**config.mk**
```make
export PLATFORM = ihp-sg13g2
export DESIGN_NAME = pwm_capture
export DESIGN_NICKNAME = d
export VERILOG_FILES = /design/src/rtl/pwm_capture.sv
export SDC_FILE = /design/constraint.sdc
export NUM_CORES = 1
export LEC_CHECK = 0
export BUFFER_PORTS_ARGS = -buffer_cell sg13g2_buf_2
export CAP_MARGIN = 20
export CORE_MARGIN = 20
export CORE_UTILIZATION = 45
export DETAILED_ROUTE_END_ITERATION = 10
export PLACE_DENSITY = 0.67
export SLEW_MARGIN = 5
export SYNTH_ARGS = -nofsm -noshare
export SYNTH_HDL_FRONTEND = slang
export SYNTH_SLANG_ARGS = --single-unit
```
**constraint.sdc**
```tcl
create_clock -name clk -period 1.01 [get_ports clk]
set_input_delay 0.101 -clock clk [delete_from_list [all_inputs] [get_ports clk]]
set_output_delay 0.101 -clock clk [all_outputs]
set_load 0.02 [all_outputs]
```
**src/rtl/pwm_capture.sv**
```systemverilog
`default_nettype none
`timescale 1ns/1ps
// ============================================================================
// Module   : pwm_capture
// Purpose  : Measures high time and period of an incoming PWM line in sample
//            ticks; reports a stuck-line result after a period of inactivity.
// Revision : 1.0  initial release
// ============================================================================
module pwm_capture #(
   parameter int RESOLUTION_BITS = 8,
   parameter int TIMEOUT_TICKS   = 511
) (
   input  logic                       clk,
   input  logic                       rst,
   input  logic                       pwm_in,
   input  logic                       sample_ena,
   output logic [RESOLUTION_BITS-1:0] duty_out,
   output logic [RESOLUTION_BITS:0]   period_out,
   output logic                       rdy,
   output logic                       stuck,
   output logic                       level
);

   localparam int              CW         = $clog2(TIMEOUT_TICKS + 1);
   localparam int              c_DUTY_MAX = (1 << RESOLUTION_BITS) - 1;
   localparam int              c_PER_MAX  = (1 << (RESOLUTION_BITS + 1)) - 1;
   localparam logic [CW-1:0]   c_CNT_ONE  = {{(CW-1){1'b0}}, 1'b1};
   localparam logic [CW-1:0]   c_TMO_LAST = CW'(TIMEOUT_TICKS - 1);

   typedef enum logic [1:0] {
      S_IDLE = 2'd0,
      S_HIGH = 2'd1,
      S_LOW  = 2'd2
   } state_t;

   logic                       r_sync;
   logic                       r_level;
   logic                       r_prev;
   state_t                     r_state;
   logic [CW-1:0]              r_per_cnt;
   logic [CW-1:0]              r_hi_cnt;
   logic [RESOLUTION_BITS-1:0] r_duty;
   logic [RESOLUTION_BITS:0]   r_period;
   logic                       r_rdy;
   logic                       r_stuck;

   state_t                     w_state_nxt;
   logic                       w_prev_nxt;
   logic [CW-1:0]              w_per_nxt;
   logic [CW-1:0]              w_hi_nxt;
   logic [RESOLUTION_BITS-1:0] w_duty_nxt;
   logic [RESOLUTION_BITS:0]   w_period_nxt;
   logic                       w_rdy_nxt;
   logic                       w_stuck_nxt;

   logic                       w_rise;
   logic                       w_timeout;
   logic [CW-1:0]              w_per_inc;
   logic [CW-1:0]              w_hi_inc;
   logic [RESOLUTION_BITS-1:0] w_duty_sat;
   logic [RESOLUTION_BITS:0]   w_period_sat;

   assign w_rise    = r_level & ~r_prev;
   // The count reaches TIMEOUT_TICKS on this tick once it is incremented.
   assign w_timeout = (r_per_cnt >= c_TMO_LAST);
   assign w_per_inc = (r_per_cnt == '1) ? r_per_cnt : r_per_cnt + c_CNT_ONE;
   assign w_hi_inc  = (r_hi_cnt  == '1) ? r_hi_cnt  : r_hi_cnt  + c_CNT_ONE;

   assign w_duty_sat   = (32'(r_hi_cnt)  > c_DUTY_MAX) ? '1 : r_hi_cnt[RESOLUTION_BITS-1:0];
   assign w_period_sat = (32'(r_per_cnt) > c_PER_MAX)  ? '1 : r_per_cnt[RESOLUTION_BITS:0];

   always_comb begin
      w_state_nxt  = r_state;
      w_prev_nxt   = r_prev;
      w_per_nxt    = r_per_cnt;
      w_hi_nxt     = r_hi_cnt;
      w_duty_nxt   = r_duty;
      w_period_nxt = r_period;
      w_rdy_nxt    = 1'b0;
      w_stuck_nxt  = r_stuck;
      if (sample_ena) begin
         w_prev_nxt = r_level;
         w_per_nxt  = w_per_inc;
         // A rising edge takes priority over a coincident timeout.
         if (w_rise) begin
            if (r_state == S_LOW) begin
               w_duty_nxt   = w_duty_sat;
               w_period_nxt = w_period_sat;
               w_stuck_nxt  = 1'b0;
               w_rdy_nxt    = 1'b1;
            end
            w_per_nxt   = c_CNT_ONE;
            w_hi_nxt    = c_CNT_ONE;
            w_state_nxt = S_HIGH;
         end else if (w_timeout) begin
            w_duty_nxt   = r_level ? '1 : '0;
            w_period_nxt = '0;
            w_stuck_nxt  = 1'b1;
            w_rdy_nxt    = 1'b1;
            w_per_nxt    = '0;
            w_state_nxt  = S_IDLE;
         end else if (r_state == S_HIGH) begin
            if (r_level) begin
               w_hi_nxt = w_hi_inc;
            end else begin
               w_state_nxt = S_LOW;
            end
         end
      end
   end

   always_ff @(posedge clk or posedge rst) begin
      if (rst) begin
         r_sync    <= 1'b0;
         r_level   <= 1'b0;
         r_prev    <= 1'b0;
         r_state   <= S_IDLE;
         r_per_cnt <= '0;
         r_hi_cnt  <= '0;
         r_duty    <= '0;
         r_period  <= '0;
         r_rdy     <= 1'b0;
         r_stuck   <= 1'b0;
      end else begin
         r_sync    <= pwm_in;
         r_level   <= r_sync;
         r_prev    <= w_prev_nxt;
         r_state   <= w_state_nxt;
         r_per_cnt <= w_per_nxt;
         r_hi_cnt  <= w_hi_nxt;
         r_duty    <= w_duty_nxt;
         r_period  <= w_period_nxt;
         r_rdy     <= w_rdy_nxt;
         r_stuck   <= w_stuck_nxt;
      end
   end

   assign duty_out   = r_duty;
   assign period_out = r_period;
   assign rdy        = r_rdy;
   assign stuck      = r_stuck;
   assign level      = r_level;

endmodule
`default_nettype wire

```
==> metrics, run 1 <==
post-synthesis instance total 209; antenna-violating nets left 0; reg2reg setup slack -100 ps; hold path start sample_ena; Final nets 309; fillcell total around 430; Setup CP Type flop to flop; Worst Path Arrival about 1200 ps; DRT iter0 DRCs between 90 and 100; register area just over 0.002 mm²; Critical Path RT 1130 ps; vias per cell approximately 5.7; Cell Area, Placed ~0.0042 mm²; Worst-Margin Slew between 200 and 300 ps; crit path time final between 1000 and 1500 ps; die width between 100 and 150 µm; Mapped Area approximately 0.0036 mm²; GPL Wtd Cong about 0.5; area delta synth->final 27.2%; final worst setup slack -104 ps; fin. max-slew vios 0; Final Cycle Share 110%; CORE AREA approximately 0.0078 mm²; endpoint with the worst hold slack r_per_cnt[0]; commonest non-fill, non-tap cell in the layout buf_1; FP Rows 23; CP max FO 8; Metal3 Wirelength 3.17 mm; failing checks negative setup slack; Final HPWL DP just over 5 mm; Worst setup SP type flop; clk_skew about 10 ps; Pleak ~220 nW; Worst-Skew Late Latency about 230 ps; initial antenna violation count 0; Hold Fails Final Rpt 0; Slew Limit Headroom between 80% and 90%; Mapped Nets 213; final setup vio count 37; Syn Area/Cell ~17 µm²; YS warnings 1; total track usage around 5.8%; First-pass DRT Iterations 4; Final Power between 4 and 5 mW; CTS tree done; CTS Sinks between 40 and 50; Die Area approximately 0.017 mm²; CP endpoint kind flop; hold_ws 88.7 ps; R2R Path End r_per_cnt[8]; Yosys reg bits between 40 and 50; H-tree levels 3; Top Ports 24; DRC viols 0; Max Freq 0.897 GHz; Clk pin slew, worst setup/hold paths 50 ps; design area ~0.0046 mm²; Routed Wire Length ~7 mm; Worst Reg-to-Reg Cells 7; Max-Cap Viols 0; Routed WL per cell about 23 µm; Finished Layout Cells 310; clk root buf buf_4; PD cells a little under 1000 mW/mm²; Max VDD drop about 0.0066 V; first-pass GRT wire length 11.1 mm; RSZ-0062 raised after global routing yes; largest net degree at the start of global routing 9; Hold Path Stages 2; area of the multi-input gates roughly 0.0015 mm²; Reg-to-Reg Start r_per_cnt[4]; share of cells above drive strength 1 between 20% and 30%; Well Taps 0; Congestion Overflow GR 0; Initial Utilization 46.7%; Antenna Cells 0; vias in the first global route between 1500 and 2000; max-fanout violation count 0; Netlist cell types 32; CTS Buf Count 9; setup_tns -2810 ps; Top Metal Used Metal4; min-delay worst type input port to flop; register area share after synthesis 56.5%; WL Metal4 110 µm; commonest non-fill, non-tap cells in the layout buf_1 (56), o21ai_1 (36), dfrbpq_1 (34), buf_2 (34), inv_1 (20); Inst Count DP ~280; IO Port Bufs 23; Metal2 Wirelength between 3 and 4 mm; status finished with violations; via count between 1500 and 2000; CTS Buffer Depth 2; Die Height between 100 and 150 µm
==> power breakdown <==
part	total (mW)	internal [mW]	switching, mW
registers	2.82	2.70	0.126
clock network	0.759	0.356	0.403
logic	0.889	0.380	0.509
total	4.47	3.43	1.04
==> worst max-delay path: stages (launching register included) <==
cell      delay, ps
dfrbpq_1        190
nand4_1         190
buf_2           140
buf_2            80
or2_2           150
a21oi_2         100
buf_8           110
a21oi_2          40
==> cells by family after synthesis <==
family | share of synthesized area (%)
buf+inv | 6.52
flops | 56.5
xor+xnor | 2.79
mux | 0.996
simple gates | 18.5
compound gates | 14.7
==> synth_stat cells <==
master    number  area, µm²
nand2b_1       4       36.3
buf_8          2       47.2
a22oi_1        1       10.8
nand2b_2       1       14.5
buf_1          3       21.8
xnor2_1        7        102
or3_2          1       14.5
a21oi_2        1       14.5
nor2_1        18        131
inv_1         16       87.1
nand3_1        3       27.2
a21oi_1       10       90.7
nor2b_2        1       12.7
o21ai_1       36        327
and2_1         3       27.2
mux2_1         2       36.3
dfrbpq_1      42       2060
or2_2          1       10.9
or2_1          1       9.07
nor3_1         5       45.4
a221oi_1       2       29.0
nor4_2         1       21.8
nand4_1        6       65.3
and3_1         1       12.7
nand3b_1       1       12.7
buf_4          5       72.6
a21o_1         5       63.5
or3_1          1       12.7
nor4_1         4       43.5
nor2b_1        2       18.1
buf_2          1       9.07
nand2_1       22        160
==> state kept, by name (all words and copies together) (netlist names) <==
register and flops:
r_prev 1, level 1, duty_out 8, period_out 9
r_per_cnt 9, stuck 1, r_state 2, rdy 1
r_hi_cnt 9, r_sync 1
==> per-stage QoR <==
stage | util, % | setup slack [ps]
3_3_place_gp | 54.4 | -29.1
6_report | 59.4 | -104
3_5_place_dp | 54.4 | -82.7
5_1_grt | 59.4 | -187
2_1_floorplan | - | -16.2
4_1_cts | 57.8 | -60.7
==> layer usage <==
| metal | global-route usage (%) | up-vias |
|---|---|---|
| Metal1 | - | 944 |
| Metal2 | 14.6 | 800 |
| Metal3 | 9.39 | 21 |
| Metal4 | 0 | 0 |
| Metal5 | 0 | - |
==> worst max-delay path by stage <==
stage,from,endpoint,slack (ps),cells after the start
finish,r_per_cnt[4],r_per_cnt[8],-100,7
global route,r_per_cnt[4],duty_out[1],-190,6
CTS,r_per_cnt[6],duty_out[1],-60,6
detailed placement,r_per_cnt[7],period_out[2],-80,7
global placement,r_per_cnt[1],r_hi_cnt[0],-30,7
floorplan,level,period_out[3],-20,8
==> timing repair <==
item,in CTS,in global routing
hold buffers,1,0
pin swaps,20,21
setup endpoints to repair,29,38
hold endpoints to repair,1,0
gates resized for setup,12,25
setup buffers,4,6
==> cell type report <==
class	instances	share of cell area [%]
Sequential cell	42	44.7
Multi-Input combinational cell	140	31.8
Clock buffer	10	2.97
Inverter	16	1.96
Timing Repair Buffer	96	17.9
Clock inverter	6	0.705
Note: power is estimated with default switching activity, not from simulation.
==> inputs of run 2 (changes only) <==
Settings changed: CORE_UTILIZATION 45 to 52, PLACE_DENSITY 0.67 to 0.76.
==> run 2 against run 1 <==
The flow still finishes with violations (negative setup slack); non-clock buffer count increased by 2; critical path depth did not move; clock skew decreased by 2.2 ps; sequential cell count is the same; via count up 0.40%; count of clock-buffer cells in the layout unchanged; worst hold slack improved by 31 ps; register-to-register slack is essentially flat; utilization rose by 10 points; cell area shrank 0.63%; wire length decreased by 3.8%; die area shrank 9.4%.
==> metrics, run 2 (synthesis results as in run 1) <==
clk_skew 7.67 ps (-2.21 ps); DRT iter0 DRCs 66 (-30%); Max Freq 0.909 GHz (+1.3%); Max-Cap Viols 0 (unchanged); Top Ports 24 (unchanged); busiest metal layer after global routing Metal2; largest net degree at the start of global routing 9 (unchanged); Max VDD drop 0.00513 V (-22%); Clk pwr share 16.6% (-0.4 points); Antenna Cells 0 (unchanged); CP max FO 6 (-2); Worst setup SP type flop; PD cells 971 mW/mm² (+0.61%); Clk pin slew, worst setup/hold paths 50 ps (about the same); Comb pwr share 20.1% (+0.2 points); Well Taps 0 (unchanged); IO Port Bufs 23 (unchanged); crit path time final 1100 ps (-14.1 ps); die width 124 µm (-4.8%); CTS tree done; Die Height 124 µm (-4.8%); Final Cycle Share 109% (-1.4 points); CTS Buf Count 9 (unchanged); first-pass GRT wire length 10.8 mm (-3.3%); Setup CP Type flop to flop; Worst-Margin Slew 225 ps (-48.7 ps); Slew Limit Headroom 91.0% (+1.9 points); via count 1772 (+0.40%); Worst Reg-to-Reg Cells 7 (unchanged); Hold Fails Final Rpt 0 (unchanged); total track usage 6.11% (+0.29 points); Critical Path RT 1120 ps (about the same); Metal3 Use GR 9.44% (+0.041 points); Congestion Overflow GR 0 (unchanged); max-fanout violation count 0 (unchanged); area delta synth->final 26.4%; First-pass DRT Iterations 4 (unchanged); min-delay worst type input port to flop; Worst-Skew Late Latency 220 ps (about the same); Die Area 0.0153 mm² (-9.4%); sw frac 23.1% (-0.14 points); internal power 3.44 mW (+0.16%); initial antenna violation count 0 (unchanged); commonest non-fill, non-tap cell in the layout buf_1; Final HPWL DP 4.70 mm (-9.0%); Inst Count DP 279 (-1.8%); vias per cell 5.68 (-0.25%); final worst setup slack -90.4 ps (+14.1 ps); pre-CTS setup slack -59.0 ps (+23.7 ps); P_sw 1.03 mW (-0.62%); DRC viols 0 (unchanged); clk root buf buf_4; Final nets 311 (+0.65%); commonest non-fill, non-tap cells in the layout buf_1 (58), o21ai_1 (36), buf_2 (36), dfrbpq_1 (35), inv_1 (21); FP Rows 21 (-8.7%); R2R Path End r_hi_cnt[4]; share of cells above drive strength 1 26.9% (-2.1 points); Worst Setup SP r_per_cnt[1]; Critical path destination r_hi_cnt[4]; RSZ-0062 raised after global routing yes; CORE AREA 0.00663 mm² (-15%); Metal2 Use GR 15.7% (+1.2 points); reg2reg setup slack -90 ps (about the same); Finished Core Util 69.5% (+10 points); antenna-violating nets left 0 (unchanged); Flop pwr share 63.3% (about the same); GR Util Metal4 0.0912% (+0.091 points); CP endpoint kind flop; Worst Path Arrival 1210 ps (-20 ps); Pleak 154 nW (-30%); vias in the first global route 1780 (-2.8%); Finished Layout Cells 312 (+0.65%); failing checks negative setup slack; Reg-to-Reg Start r_per_cnt[1]; Routed WL per cell 21.5 µm (-4.4%); final setup vio count 37 (unchanged); H-tree levels 3 (unchanged); fin. max-slew vios 0 (unchanged); GPL Wtd Cong 0.473 (-3.8%); Routed Wire Length 6.72 mm (-3.8%); CTS Buffer Depth 2 (unchanged); Initial Utilization 55.0% (+8.3 points); status finished with violations; CTS Sinks 42 (unchanged)
-- run 2: cell types whose count changed in the layout (fill, tap and decap cells not counted), sizes merged --
cell / change
buf: +2
-- run 2: critical path, stage by stage (launching register included) --
cell and delay [ps]:
dfrbpq_2 190, nand4_1 160, o21ai_1 150, buf_2 130, buf_1 90, nor4_2 40, mux2_1 130, a21o_1 100
-- run 2: power groups by stage --
stage | registers, mW | logic (mW) | clock network, mW
2_1_floorplan | 2.95 | 0.365 | 0
3_3_place_gp | 2.84 | 0.782 | 0
3_5_place_dp | 2.86 | 0.803 | 0
4_1_cts | 2.83 | 0.848 | 0.758
5_1_grt | 2.86 | 0.991 | 0.819
6_report | 2.83 | 0.899 | 0.742
-- run 2: worst min-delay path by stage --
stage	start	end	slack, ps	cells past startpoint
after floorplan	pwm_in	r_sync	130	0
after global placement	r_sync	level	190	0
after detailed placement	r_sync	level	190	0
after CTS	sample_ena	stuck	120	3
after global routing	rst	r_per_cnt[1]	120	2
final	sample_ena	stuck	120	3
-- run 2: layout make-up --
type	count	area [µm²]
inverters	16	88.9
clock inverters	6	32.7
multi-input cells	140	1450
flip-flops and latches	42	2070
clock buffers	10	138
repair buffers	98	824
fillers	312	2020
-- run 2: per-layer routing --
metal	wire [µm]	share of wire, %
Metal4	156	2.3
Metal2	3620	54
Metal3	2940	44
Metal5	0	0
-- run 2: per-stage QoR --
step	hold slack [ps]	power, mW	cell area, µm²	setup TNS [ps]
3_5_place_dp	188	3.66	4190	-882
5_1_grt	122	4.67	4610	-4290
2_1_floorplan	133	3.31	3690	-157
4_1_cts	115	4.44	4520	-640
6_report	120	4.47	4610	-1370
3_3_place_gp	186	3.63	4190	-319
-- run 2: timing repair --
action | CTS | global route
hold buffers | 1 | 0
hold endpoints to repair | 1 | 0
gates resized for setup | 16 | 15
pin swaps | 25 | 18
setup buffers | 11 | 5
endpoints found under the setup margin | 27 | 39
